`src/rtl/hazard_pkg.sv`:
```
// Shared types for the RV32I pipeline hazard controller: forwarding select
// encodings, memory-wait FSM states and the bundled stage-control word.
package hazard_pkg;

  typedef enum logic [1:0] {
    FWD_RF  = 2'b00,
    FWD_WB  = 2'b01,
    FWD_MEM = 2'b10
  } fwd_sel_t;

  typedef enum logic [0:0] {
    RUN      = 1'b0,
    MEM_WAIT = 1'b1
  } hz_state_t;

  typedef struct packed {
    logic stall_f;
    logic stall_d;
    logic stall_e;
    logic stall_m;
    logic flush_d;
    logic flush_e;
    logic flush_w;
  } hz_ctrl_t;

  // Held during reset and the cycle after: nothing stalls, every flushable stage bubbles.
  localparam hz_ctrl_t CTRL_RESET = '{
    stall_f: 1'b0, stall_d: 1'b0, stall_e: 1'b0, stall_m: 1'b0,
    flush_d: 1'b1, flush_e: 1'b1, flush_w: 1'b1
  };

  // Every stage up to M holds while the bubble drains into W.
  localparam hz_ctrl_t CTRL_MEM_STALL = '{
    stall_f: 1'b1, stall_d: 1'b1, stall_e: 1'b1, stall_m: 1'b1,
    flush_d: 1'b0, flush_e: 1'b0, flush_w: 1'b1
  };

endpackage

```
`src/rtl/fwd_select.sv`:
```
// Single-operand forwarding comparator: picks the youngest producer of an
// execute-stage source register, with x0 never forwarded.
module fwd_select
  import hazard_pkg::*;
#(
  parameter int WIDTH = 5
) (
  input  logic [WIDTH-1:0] i_rs_e,
  input  logic [WIDTH-1:0] i_rd_m,
  input  logic [WIDTH-1:0] i_rd_w,
  input  logic             i_reg_write_m,
  input  logic             i_reg_write_w,
  output fwd_sel_t         o_sel
);

  logic w_rs_nonzero;
  logic w_hit_m;
  logic w_hit_w;

  assign w_rs_nonzero = (i_rs_e != '0);
  assign w_hit_m      = i_reg_write_m && (i_rd_m == i_rs_e);
  assign w_hit_w      = i_reg_write_w && (i_rd_w == i_rs_e);

  // NOTE: o_sel is given a value before any branch so no path leaves it unassigned (no latch).
  always_comb begin
    o_sel = FWD_RF;
    if (w_rs_nonzero) begin
      if (w_hit_m) begin
        o_sel = FWD_MEM;
      end else if (w_hit_w) begin
        o_sel = FWD_WB;
      end
    end
  end

endmodule

```
`src/rtl/hazard_unit.sv`:
```
// Pipeline hazard controller: operand forwarding, load-use/branch stall-flush,
// memory-wait FSM with sticky timeout. Perf counters built only with HAZARD_PERF_EN.
module hazard_unit
  import hazard_pkg::*;
#(
  parameter int WIDTH       = 5,
  parameter int MEM_TIMEOUT = 16,
  parameter int PERF_W      = 32
) (
  input  logic              clk,
  input  logic              rst,
  input  logic [WIDTH-1:0]  Rs1D,
  input  logic [WIDTH-1:0]  Rs2D,
  input  logic [WIDTH-1:0]  Rs1E,
  input  logic [WIDTH-1:0]  Rs2E,
  input  logic [WIDTH-1:0]  RdE,
  input  logic [WIDTH-1:0]  RdM,
  input  logic [WIDTH-1:0]  RdW,
  input  logic              RegWriteM,
  input  logic              RegWriteW,
  input  logic              ResultSrcE0,
  input  logic              PCSrcE,
  input  logic              MemReqM,
  input  logic              MemReadyM,
  output logic [1:0]        ForwardAE,
  output logic [1:0]        ForwardBE,
  output logic              StallF,
  output logic              StallD,
  output logic              StallE,
  output logic              StallM,
  output logic              FlushD,
  output logic              FlushE,
  output logic              FlushW,
  output logic              mem_timeout_err,
  output logic [PERF_W-1:0] perf_lu,
  output logic [PERF_W-1:0] perf_mw,
  output logic [PERF_W-1:0] perf_br
);

  localparam int CNT_W = $clog2(MEM_TIMEOUT + 1);
  localparam logic [CNT_W-1:0] CNT_MAX = CNT_W'(MEM_TIMEOUT);

  hz_state_t        r_state;
  logic [CNT_W-1:0] r_wait_cnt;
  logic             r_rst_q;
  logic             r_tmo_err;
  logic             r_tmo_q;

  fwd_sel_t         w_fwd_a;
  fwd_sel_t         w_fwd_b;
  logic             w_rst_active;
  logic             w_lw_hazard;
  logic             w_mem_enter;
  logic             w_mem_stall;
  logic             w_lw_stall;
  logic             w_branch;
  logic             w_tmo_hit;
  logic [CNT_W-1:0] w_cnt_next;
  hz_ctrl_t         w_ctrl;

  fwd_select #(.WIDTH(WIDTH)) u_fwd_a (
    .i_rs_e        (Rs1E),
    .i_rd_m        (RdM),
    .i_rd_w        (RdW),
    .i_reg_write_m (RegWriteM),
    .i_reg_write_w (RegWriteW),
    .o_sel         (w_fwd_a)
  );

  fwd_select #(.WIDTH(WIDTH)) u_fwd_b (
    .i_rs_e        (Rs2E),
    .i_rd_m        (RdM),
    .i_rd_w        (RdW),
    .i_reg_write_m (RegWriteM),
    .i_reg_write_w (RegWriteW),
    .o_sel         (w_fwd_b)
  );

  // Reset outputs persist one cycle past rst so the first fetch sees bubbled stages.
  assign w_rst_active = rst || r_rst_q;

  assign w_lw_hazard = ResultSrcE0 && (RdE != '0) && ((RdE == Rs1D) || (RdE == Rs2D));

  // The cycle right after a timeout never re-enters the wait, so the stuck access leaves M.
  assign w_mem_enter = (r_state == RUN) && MemReqM && !MemReadyM && !r_tmo_q && !w_rst_active;
  assign w_mem_stall = ((r_state == MEM_WAIT) || w_mem_enter) && !w_rst_active;

  assign w_lw_stall = w_lw_hazard && !w_mem_stall && !w_rst_active;
  assign w_branch   = PCSrcE && !w_mem_stall && !w_rst_active;

  assign w_cnt_next = (r_wait_cnt == CNT_MAX) ? r_wait_cnt : r_wait_cnt + CNT_W'(1);
  assign w_tmo_hit  = (r_state == MEM_WAIT) && !MemReadyM && (w_cnt_next == CNT_MAX);

  // NOTE: state registers use non-blocking assignments so every flop samples pre-edge values.
  always_ff @(posedge clk) begin
    if (rst) begin
      r_state    <= RUN;
      r_wait_cnt <= '0;
      r_rst_q    <= 1'b1;
      r_tmo_err  <= 1'b0;
      r_tmo_q    <= 1'b0;
    end else begin
      r_rst_q <= 1'b0;
      r_tmo_q <= 1'b0;
      case (r_state)
        RUN: begin
          r_wait_cnt <= '0;
          if (w_mem_enter) begin
            r_state <= MEM_WAIT;
          end
        end
        MEM_WAIT: begin
          r_wait_cnt <= w_cnt_next;
          if (MemReadyM) begin
            r_state <= RUN;
          end else if (w_tmo_hit) begin
            r_state   <= RUN;
            r_tmo_err <= 1'b1;
            r_tmo_q   <= 1'b1;
          end
        end
        default: begin
          r_state    <= RUN;
          r_wait_cnt <= '0;
        end
      endcase
    end
  end

  // Priority: reset, then memory stall (masks load-use and branch), then normal hazards.
  always_comb begin
    w_ctrl = '0;
    if (w_rst_active) begin
      w_ctrl = CTRL_RESET;
    end else if (w_mem_stall) begin
      w_ctrl = CTRL_MEM_STALL;
    end else begin
      w_ctrl.stall_f = w_lw_stall;
      w_ctrl.stall_d = w_lw_stall;
      w_ctrl.flush_d = w_branch;
      w_ctrl.flush_e = w_lw_stall || w_branch;
    end
  end

  assign ForwardAE = w_rst_active ? FWD_RF : w_fwd_a;
  assign ForwardBE = w_rst_active ? FWD_RF : w_fwd_b;

  assign StallF = w_ctrl.stall_f;
  assign StallD = w_ctrl.stall_d;
  assign StallE = w_ctrl.stall_e;
  assign StallM = w_ctrl.stall_m;
  assign FlushD = w_ctrl.flush_d;
  assign FlushE = w_ctrl.flush_e;
  assign FlushW = w_ctrl.flush_w;

  assign mem_timeout_err = r_tmo_err && !rst;

`ifdef HAZARD_PERF_EN
  logic [PERF_W-1:0] r_perf_lu;
  logic [PERF_W-1:0] r_perf_mw;
  logic [PERF_W-1:0] r_perf_br;

  always_ff @(posedge clk) begin
    if (rst) begin
      r_perf_lu <= '0;
      r_perf_mw <= '0;
      r_perf_br <= '0;
    end else begin
      if (w_lw_stall) r_perf_lu <= r_perf_lu + PERF_W'(1);
      if (w_mem_stall) r_perf_mw <= r_perf_mw + PERF_W'(1);
      if (w_branch) r_perf_br <= r_perf_br + PERF_W'(1);
    end
  end

  assign perf_lu = rst ? '0 : r_perf_lu;
  assign perf_mw = rst ? '0 : r_perf_mw;
  assign perf_br = rst ? '0 : r_perf_br;
`else
  assign perf_lu = '0;
  assign perf_mw = '0;
  assign perf_br = '0;
`endif

endmodule

```
`config.mk`:
```
export PLATFORM = ihp-sg13g2
export DESIGN_NAME = hazard_unit
export DESIGN_NICKNAME = d
export VERILOG_FILES = /design/src/rtl/hazard_pkg.sv /design/src/rtl/fwd_select.sv /design/src/rtl/hazard_unit.sv
export SDC_FILE = /design/constraint.sdc
export NUM_CORES = 1
export LEC_CHECK = 0
export ABC_CLOCK_PERIOD_IN_PS = 900
export BUFFER_PORTS_ARGS = -buffer_cell sg13g2_buf_1
export CAP_MARGIN = 0
export CELL_PAD_IN_SITES_DETAIL_PLACEMENT = 0
export CELL_PAD_IN_SITES_GLOBAL_PLACEMENT = 1
export CORE_AREA = 18 18 117 120
export CTS_BUF_LIST = sg13g2_buf_16
export CTS_CLUSTER_SIZE = 7
export DETAILED_ROUTE_END_ITERATION = 6
export DIE_AREA = 0 0 135 138
export PLACE_DENSITY_LB_ADDON = 0.1
export RECOVER_POWER = 25
export SYNTH_ARGS = -nofsm -noshare
export SYNTH_HDL_FRONTEND = slang
export SYNTH_HIERARCHICAL = 1
export SYNTH_SLANG_ARGS = --single-unit
```
`constraint.sdc`:
```
create_clock -name clk -period 0.9 [get_ports clk]
set_clock_uncertainty 0.05 [all_clocks]
set_input_delay 0.09 -clock clk [delete_from_list [all_inputs] [get_ports clk]]
set_output_delay 0.09 -clock clk [all_outputs]
set_load 0.02 [all_outputs]
```
==> impl_metrics.tcl, run 1 <==
set metrics [dict create \
    max_freq_mhz 994 \
    p_switching_mw 0.433 \
    cts_buffer_depth 2 \
    crit_chain "buf_16 -> xor2_1 -> nor4_2 -> and3_1 -> nor2b_1 -> and2_1 -> buf_8" \
    critPathLaunchType "input pin" \
    ys_ff_latch 9 \
    drc 0 \
    dr.pass1.iters 4 \
    swShare_pct 26.0 \
    max_cap_viol_count 0 \
    combPwrFrac_pct 29.4 \
    place.gp.congestion 0.535 \
    arrival_ns 0.87 \
    core_area_sq_um 9670 \
    cts_tree "built" \
    place_ws_ns -0.148 \
    cts_sinks 9 \
    post-route-util_pct 37.1 \
    insertion_delay_ns 0.12 \
    worst_path_max_delay_cell "and3_1" \
    grt_antenna_before_repair 0 \
    pin_count 151 \
    clock_power_share_pct 37.6 \
    die-height_um 138 \
    htreeDepth 1 \
    rows 26 \
    die-area_sq_um 18600 \
    drv_fanout 0 \
    syn_inst 209 \
    grt_first_pass_wirelength_mm 9.58 \
    hp-class "input pin to flop" \
    hpwlAfterDp_mm 6.03 \
    wl_mm 6.79 \
    crit_path_max_incr_delay_ns 0.16 \
    timing.hold.ws_ns 0.135 \
    die_x_um 135 \
    overflow 0 \
    hold_viol 0 \
    path_clk_slew_ns 0.02 \
    rsz0062_at_grt "true" \
    fin_ws_ns -0.106 \
    regToRegSetupSlack_ns 0.07 \
    drive_above_1_share_pct 16.6 \
    yosys_warnings 5 \
    clockRootBuffer "buf_16" \
    drt-initial-drc-count 57 \
    n_antenna_cell 0 \
    power_density_nw_per_um2 463 \
    gr-usage-all-layers_pct 4.64 \
    critical_path_required_ns 0.76 \
    min_period_ns 1.01 \
    setup_viol 7 \
    violations "negative setup slack" \
    fin_nets 345 \
    tap_cells 0 \
    max_slew_margin_pct 94.2 \
    start_util_pct 23.6 \
    postRouteAntennaNets 0 \
    avgSynthCellArea_sq_um 10.9 \
    pwr-share-seq_pct 33.0 \
    yosysSeqAreaShare_pct 19.3 \
    drv_slew 0 \
    synth_area_sq_um 2280 \
    wl_per_cell_um 22.6 \
    status "complete, but fails checks" \
    fin_crit_sh_pct 112 \
    grt_pass1_vias 1363 \
    power.leakage_nw 399 \
    vias 1156 \
    ys_types 26 \
    critPathKind "input pin to output port" \
    grt_max_degree 7 \
    tightest_slew_ns 0.147 \
    area_growth_syn_to_layout_pct 57.2 \
    p_total_mw 1.66 \
    hold_buffers 0 \
    path_max_fanout 2 \
    critPathCaptureType "output port" \
    numPortBuffers 54 \
    power.internal_mw 1.23 \
    ir_worst_vdd_uv 2580 \
    viasPerCell 3.84 \
    cts_buffers 3 \
]
-- per-layer routing --
metal | routed length (um) | vias to the layer above | GRT usage (%)
Metal1 | - | 657 | -
Metal2 | 3600 | 492 | 11.3
Metal3 | 3150 | 7 | 7.60
Metal4 | 44 | 0 | 0
Metal5 | 0 | - | 0
-- critical path: cells and delay by family --
family,cells,cell delay (ns)
AND/OR/NAND/NOR,4,0.53
buffers and inverters,2,0.14
XOR/XNOR,1,0.10
-- flip-flops by register name, summed over array words and instances (netlist names) --
name        cells
r_rst_q         1
r_state         1
r_tmo_err       1
r_tmo_q         1
r_wait_cnt      5
-- stage by stage --
stage / std cells / TNS [ns] / area [sq um]
2_1_floorplan: 312 / -0.194 / 3040
3_3_place_gp: 292 / -0.729 / 2900
3_5_place_dp: 292 / -0.665 / 2900
4_1_cts: 298 / -0.680 / 3390
5_1_grt: 301 / -1.31 / 3590
6_report: 301 / -0.555 / 3590
-- cell type report --
type	instances	area (sq um)
fill	641	6080
multi-input combinational	95	1140
timing repair buffer	83	1070
tie	105	762
sequential	9	443
clock buffer	3	136
inverter	5	29.0
clock inverter	1	5.44
-- final timing paths --
| check | startpoint | end | cells past startpoint |
|---|---|---|---|
| max | RdM[4] | ForwardAE[1] | 7 |
| min | MemReadyM | r_state$_SDFF_PP0_ | 3 |
| max reg2reg | r_wait_cnt[3]$_SDFF_PP0_ | r_tmo_err$_SDFFE_PP0P_ | 4 |
| min reg2reg | r_tmo_err$_SDFFE_PP0P_ | r_tmo_err$_SDFFE_PP0P_ | 2 |
-- power groups by stage --
| stage | combinational (mW) | sequential [mW] | clock [mW] |
|---|---|---|---|
| final | 0.489 | 0.549 | 0.626 |
| after global routing | 0.535 | 0.549 | 0.659 |
| after CTS | 0.437 | 0.549 | 0.637 |
| after detailed placement | 0.375 | 0.553 | 0 |
| after global placement | 0.378 | 0.553 | 0 |
| after floorplan | 0.348 | 0.554 | 0 |
-- cell usage after synthesis --
cell type | instances | area (sq um)
buf_1 | 98 | 711
xor2_1 | 20 | 290
xnor2_1 | 13 | 189
dfrbpq_1 | 9 | 441
nor2_1 | 7 | 50.8
and2_1 | 5 | 45.4
nand2b_1 | 5 | 45.4
nor2b_1 | 5 | 45.4
nor3_1 | 5 | 45.4
o21ai_1 | 5 | 45.4
a21oi_1 | 4 | 36.3
inv_1 | 4 | 21.8
nand2_1 | 4 | 29.0
nor4_1 | 4 | 43.5
or2_1 | 4 | 36.3
nand4_1 | 3 | 32.7
and3_1 | 2 | 25.4
nand3_1 | 2 | 18.1
nor4_2 | 2 | 43.5
or4_1 | 2 | 29.0
a22oi_1 | 1 | 10.8
inv_2 | 1 | 7.26
nand2b_2 | 1 | 14.5
or3_1 | 1 | 12.7
tiehi | 1 | 7.26
tielo | 1 | 7.26
-- kinds of logic (layout without fill, tap and decap cells) --
| family | Yosys count | count (layout) | synth area share [%] |
|---|---|---|---|
| XOR/XNOR | 33 | 33 | 21.0 |
| AND/OR/NAND/NOR | 52 | 52 | 22.6 |
| AO/OA/AOI/OAI | 10 | 10 | 4.05 |
| flip-flops | 9 | 9 | 19.3 |
| buffers and inverters | 103 | 92 | 32.4 |
| other | 2 | 105 | 0.635 |
-- repair_timing --
item	in CTS	in global routing
cloned	0	0
setup buffers	2	3
resized for setup	46	20
setup endpoints to repair	10	13
pin swaps	15	13
-- cell usage in the layout, fill, tap and decap left out --
cell type	netlist	layout
or2_1	4	4
nor3_1	5	4
inv_1	4	5
nand2b_2	1	1
nor4_2	2	5
dfrbpq_2	0	1
nor4_1	4	1
o21ai_1	5	5
buf_16	0	9
a21oi_2	0	1
or4_1	2	2
inv_2	1	1
tielo	1	96
a22oi_1	1	1
nor2_1	7	7
or3_1	1	1
xor2_1	20	20
nor2b_1	5	2
and2_1	5	5
nand2b_1	5	5
xnor2_1	13	13
nand2_1	4	4
nand3_1	2	2
nor2b_2	0	3
buf_1	98	49
tiehi	1	9
nand4_1	3	3
buf_2	0	15
nor3_2	0	1
and3_1	2	2
buf_8	0	13
dfrbpq_1	9	8
a21oi_1	4	3
No activity file was read; power rests on OpenSTA's default activity.
==> inputs of run 2 (changes only) <==
--- a/constraint.sdc
+++ b/constraint.sdc
@@ -3,3 +3,3 @@
 set_input_delay 0.09 -clock clk [delete_from_list [all_inputs] [get_ports clk]]
 set_output_delay 0.09 -clock clk [all_outputs]
-set_load 0.02 [all_outputs]
+set_load 0.05 [all_outputs]
==> impl_metrics.tcl, run 2 (same netlist as run 1, synthesis figures left out) <==
set metrics [dict create \
    overflow 0 \
    place_area_sq_um 3130 \
    critPathLaunchType "flop" \
    holdCritStartpoint "MemReadyM" \
    drv_fanout 0 \
    core_area_sq_um 9670 \
    rr_startpoint "r_wait_cnt[2]$_SDFF_PP0_" \
    die_x_um 135 \
    hpwlAfterDp_mm 6.22 \
    vias 1152 \
    violations "negative setup slack" \
    arrival_ns 0.88 \
    fin_crit_sh_pct 113 \
    drive_above_1_share_pct 19.5 \
    hp-class "input pin to flop" \
    clockRootBuffer "buf_16" \
    tap_cells 0 \
    insertion_delay_ns 0.12 \
    power_density_nw_per_um2 525 \
    drv_slew 0 \
    critical_path_required_ns 0.76 \
    drt-initial-drc-count 51 \
    min_path_cells 3 \
    htreeDepth 1 \
    layout_commonest_cell "tielo" \
    grt_antenna_before_repair 0 \
    power.leakage_nw 396 \
    reg2reg_to "r_tmo_err$_SDFFE_PP0P_" \
    regMostFlops "r_wait_cnt" \
    largest_register_ffs 5 \
    regToRegSetupSlack_ns 0.05 \
    grt_pass1_vias 1306 \
    setup_viol 9 \
    wl_mm 6.76 \
    critPathKind "flop to output port" \
    viasPerCell 3.75 \
    post-place-cells 297 \
    rsz0062_at_grt "true" \
    start_util_pct 23.6 \
    fin_area_sq_um 3640 \
    max_freq_mhz 981 \
    timing.hold.ws_ns 0.160 \
    die-height_um 138 \
    area_growth_syn_to_layout_pct 59.4 \
    gr-usage-all-layers_pct 4.56 \
    hold_buffers 0 \
    max_cap_viol_count 0 \
    rows 26 \
    min_period_ns 1.02 \
    critPathCaptureType "output port" \
    reg2regPathDepth 4 \
    hold_viol 0 \
    cts_buffers 3 \
    wl_per_cell_um 22.0 \
    post-route-util_pct 37.7 \
    pin_count 151 \
    die-area_sq_um 18600 \
    drc 0 \
    dr.pass1.iters 3 \
    cts_tree "built" \
    p_total_mw 1.91 \
    instances_no_fill 307 \
    max_slew_margin_pct 94.6 \
    numPortBuffers 54 \
    fin_nets 351 \
    place.gp.congestion 0.547 \
    path_clk_slew_ns 0.02 \
    tightest_slew_ns 0.135 \
    tns_ns -0.722 \
    place_ws_ns -0.140 \
    n_antenna_cell 0 \
    path_max_fanout 2 \
    grt_first_pass_wirelength_mm 9.27 \
    postRouteAntennaNets 0 \
    ir_worst_vdd_uv 7700 \
    fin_ws_ns -0.120 \
    cts_buffer_depth 2 \
    layout_common_cells "tielo, buf_1, xor2_1, buf_8" \
    cts_sinks 9 \
    status "complete, but fails checks" \
    holdPathEnd "r_state$_SDFF_PP0_" \
    grt_max_degree 7 \
]
[run 2: repair_timing]
action                     in CTS  in global routing
setup endpoints to repair      10                 15
pin swaps                      15                 12
resized for setup              30                 18
setup buffers                   2                  5
[run 2: how the worst max path moves through the flow]
stage | startpoint | to | slack (ns)
after floorplan | r_rst_q$_DFF_P_ | StallF | -0.67
after global placement | RdM[2] | ForwardAE[1] | -0.13
after detailed placement | RdM[2] | ForwardAE[1] | -0.14
after CTS | r_rst_q$_DFF_P_ | StallD | -0.14
after global routing | r_tmo_q$_SDFF_PP0_ | StallD | -0.20
final | r_tmo_q$_SDFF_PP0_ | StallF | -0.12
[run 2: routing by layer]
layer   vias to the layer above  track usage [%]  routed length, um
Metal5                        -                0                  0
Metal4                        0                0                  0
Metal3                        0             6.92               2900
Metal2                      484             11.8               3860
Metal1                      668                -                  -
[run 2: power by group]
part	switching, mW	internal, mW
Clock	0.136	0.488
Sequential	0.00207	0.549
Combinational	0.543	0.195
Total	0.681	1.23
[run 2: layout make-up]
cell class	count	area [sq um]
fill	656	6030
multi-input combinational	95	1150
timing repair buffer	89	1110
tie	105	762
sequential	9	448
clock buffer	3	136
inverter	5	32.7
clock inverter	1	5.44
[run 2: worst max-delay path, stage by stage, from the launching register on]
cell      delay (ns)
dfrbpq_1        0.17
nand2b_1        0.08
o21ai_1         0.08
or2_1           0.12
o21ai_1         0.09
buf_2           0.12
buf_8           0.09
==> inputs of run 3 (changes only) <==
BUFFER_PORTS_ARGS = default   (was -buffer_cell sg13g2_buf_1)
CORE_AREA = 18 18 95 98   (was 18 18 117 120)
DIE_AREA = 0 0 113 116   (was 0 0 135 138)
DONT_BUFFER_PORTS = 1   (was default)
SLEW_MARGIN = 20   (was default)
==> impl_metrics.tcl, run 3 (same netlist as run 1, synthesis figures left out) <==
set metrics [dict create \
    rr_startpoint "r_wait_cnt[1]$_SDFF_PP0_" \
    viasPerCell 4.17 \
    cts_tree "built" \
    hp-class "input pin to flop" \
    vias 968 \
    ir_worst_vdd_uv 3690 \
    rows 20 \
    grt_pass1_vias 1066 \
    die_x_um 113 \
    regMostFlops "r_wait_cnt" \
    gr-usage-all-layers_pct 5.61 \
    status "complete, but fails checks" \
    critical_path_required_ns 0.76 \
    reg2reg_to "r_tmo_err$_SDFFE_PP0P_" \
    wl_per_cell_um 25.2 \
    max_cap_viol_count 0 \
    arrival_ns 0.84 \
    dr.pass1.iters 4 \
    power.leakage_nw 202 \
    wl_mm 5.84 \
    place_area_sq_um 2500 \
    drc 0 \
    critPathCaptureType "output port" \
    clockRootBuffer "buf_16" \
    htreeDepth 1 \
    p_total_mw 1.75 \
    critPathLaunchType "flop" \
    violations "negative setup slack" \
    fin_ws_ns -0.0836 \
    crit_path_max_incr_delay_ns 0.17 \
    drt-initial-drc-count 27 \
    min_period_ns 0.984 \
    fin_area_sq_um 2710 \
    hold_viol 0 \
    path_clk_slew_ns 0.02 \
    drv_fanout 0 \
    cts_buffers 3 \
    regToRegSetupSlack_ns 0.05 \
    drive_above_1_share_pct 9.91 \
    die-height_um 116 \
    core_area_sq_um 5770 \
    tightest_slew_ns 0.219 \
    insertion_delay_ns 0.12 \
    tap_cells 0 \
    grt_max_degree 8 \
    grt_first_pass_wirelength_mm 8.09 \
    pin_count 151 \
    crit_chain "nand2b_1 -> o21ai_1 -> or2_1 -> o21ai_1 -> buf_8" \
    startpoint "r_tmo_q$_SDFF_PP0_" \
    place.gp.congestion 0.581 \
    endpoint "StallD" \
    crit_path_frequent_cell "o21ai_1" \
    fin_nets 276 \
    die-area_sq_um 13100 \
    critPathKind "flop to output port" \
    power_density_nw_per_um2 648 \
    cts_sinks 9 \
    setup_viol 5 \
    n_antenna_cell 0 \
    hpwlAfterDp_mm 5.47 \
    largest_register_ffs 5 \
    max_slew_margin_pct 91.3 \
    layout_common_cells "tielo, xor2_1, xnor2_1" \
    path_max_fanout 2 \
    numPortBuffers 0 \
    layout_commonest_cell "tielo" \
    overflow 0 \
    rsz0062_at_grt "true" \
    max_freq_mhz 1020 \
    cts_buffer_depth 2 \
    fin_crit_sh_pct 109 \
    postRouteAntennaNets 0 \
    area_growth_syn_to_layout_pct 18.5 \
    grt_antenna_before_repair 0 \
    reg2regPathDepth 4 \
    worst_path_max_delay_cell "dfrbpq_1" \
    start_util_pct 39.6 \
    drv_slew 0 \
]
-- run 3: cell count changes in the layout (fill, tap and decap cells not counted) --
| cell | before | now |
|---|---|---|
| nor4_2 | 4 | 2 |
| buf_16 | 6 | 3 |
| dfrbpq_2 | 4 | 1 |
| dlygate4sd3_1 | 0 | 1 |
| dfrbpq_1 | 5 | 8 |
| inv_2 | 3 | 2 |
| nor2b_2 | 3 | 0 |
| buf_8 | 20 | 6 |
| buf_1 | 53 | 6 |
| inv_4 | 0 | 1 |
| nor4_1 | 2 | 4 |
| buf_2 | 13 | 1 |
| nor2b_1 | 2 | 5 |
-- run 3: final cells by class --
| type | count | area [sq um] |
|---|---|---|
| clock buffer | 3 | 136 |
| fill | 356 | 3060 |
| sequential | 9 | 443 |
| clock inverter | 1 | 5.44 |
| tie | 105 | 762 |
| timing repair buffer | 14 | 210 |
| multi-input combinational | 95 | 1110 |
| inverter | 5 | 36.3 |
-- run 3: power breakdown --
group	total, mW	switching (mW)	internal (mW)
Clock	0.624	0.136	0.488
Sequential	0.549	0.00173	0.548
Combinational	0.580	0.492	0.0888
Total	1.75	0.629	1.12
-- run 3: per-layer routing --
metal	track usage [%]	wire [um]	vias to the layer above
Metal1	-	-	519
Metal2	13.9	3110	429
Metal4	0	77	0
Metal3	9.01	2650	20
Metal5	0	0	-
-- run 3: what timing repair did --
| item | CTS | global route |
|---|---|---|
| setup buffers | 1 | 0 |
| setup endpoints to repair | 9 | 12 |
| hold buffers | 1 | 0 |
| resized for setup | 4 | 5 |
| pin swaps | 6 | 2 |
| hold endpoints to repair | 1 | 0 |
-- run 3: worst min path at each step --
stage                    from                 end  slack, ns  cells past startpoint
CTS                 MemReadyM  r_state$_SDFF_PP0_       0.04                      2
floorplan                 rst     r_rst_q$_DFF_P_       0.07                      0
global placement          rst     r_rst_q$_DFF_P_       0.08                      0
global route        MemReadyM  r_state$_SDFF_PP0_       0.06                      2
detailed placement        rst     r_rst_q$_DFF_P_       0.08                      0
finish              MemReadyM  r_state$_SDFF_PP0_       0.04                      2
-- run 3: per-stage QoR --
step	util (%)	hold WS [ns]	setup TNS, ns	setup slack [ns]	cells
floorplan	-	0.0721	-1.43	-0.674	312
global placement	43.4	0.0761	-0.0104	-0.0104	226
detailed placement	43.4	0.0759	-0.0594	-0.0326	226
CTS	46.4	0.0385	-0.321	-0.0963	232
global route	46.9	0.0551	-0.675	-0.142	232
finish	46.9	0.0411	-0.257	-0.0836	232
-- run 3: worst max-delay path, delay by kind of cell, from the launching register on --
kind / cells / cell delay (ns)
AOI/OAI and AO/OA: 2 / 0.20
DFF: 1 / 0.17
buffers and inverters: 1 / 0.14
and+or+nand+nor: 2 / 0.21
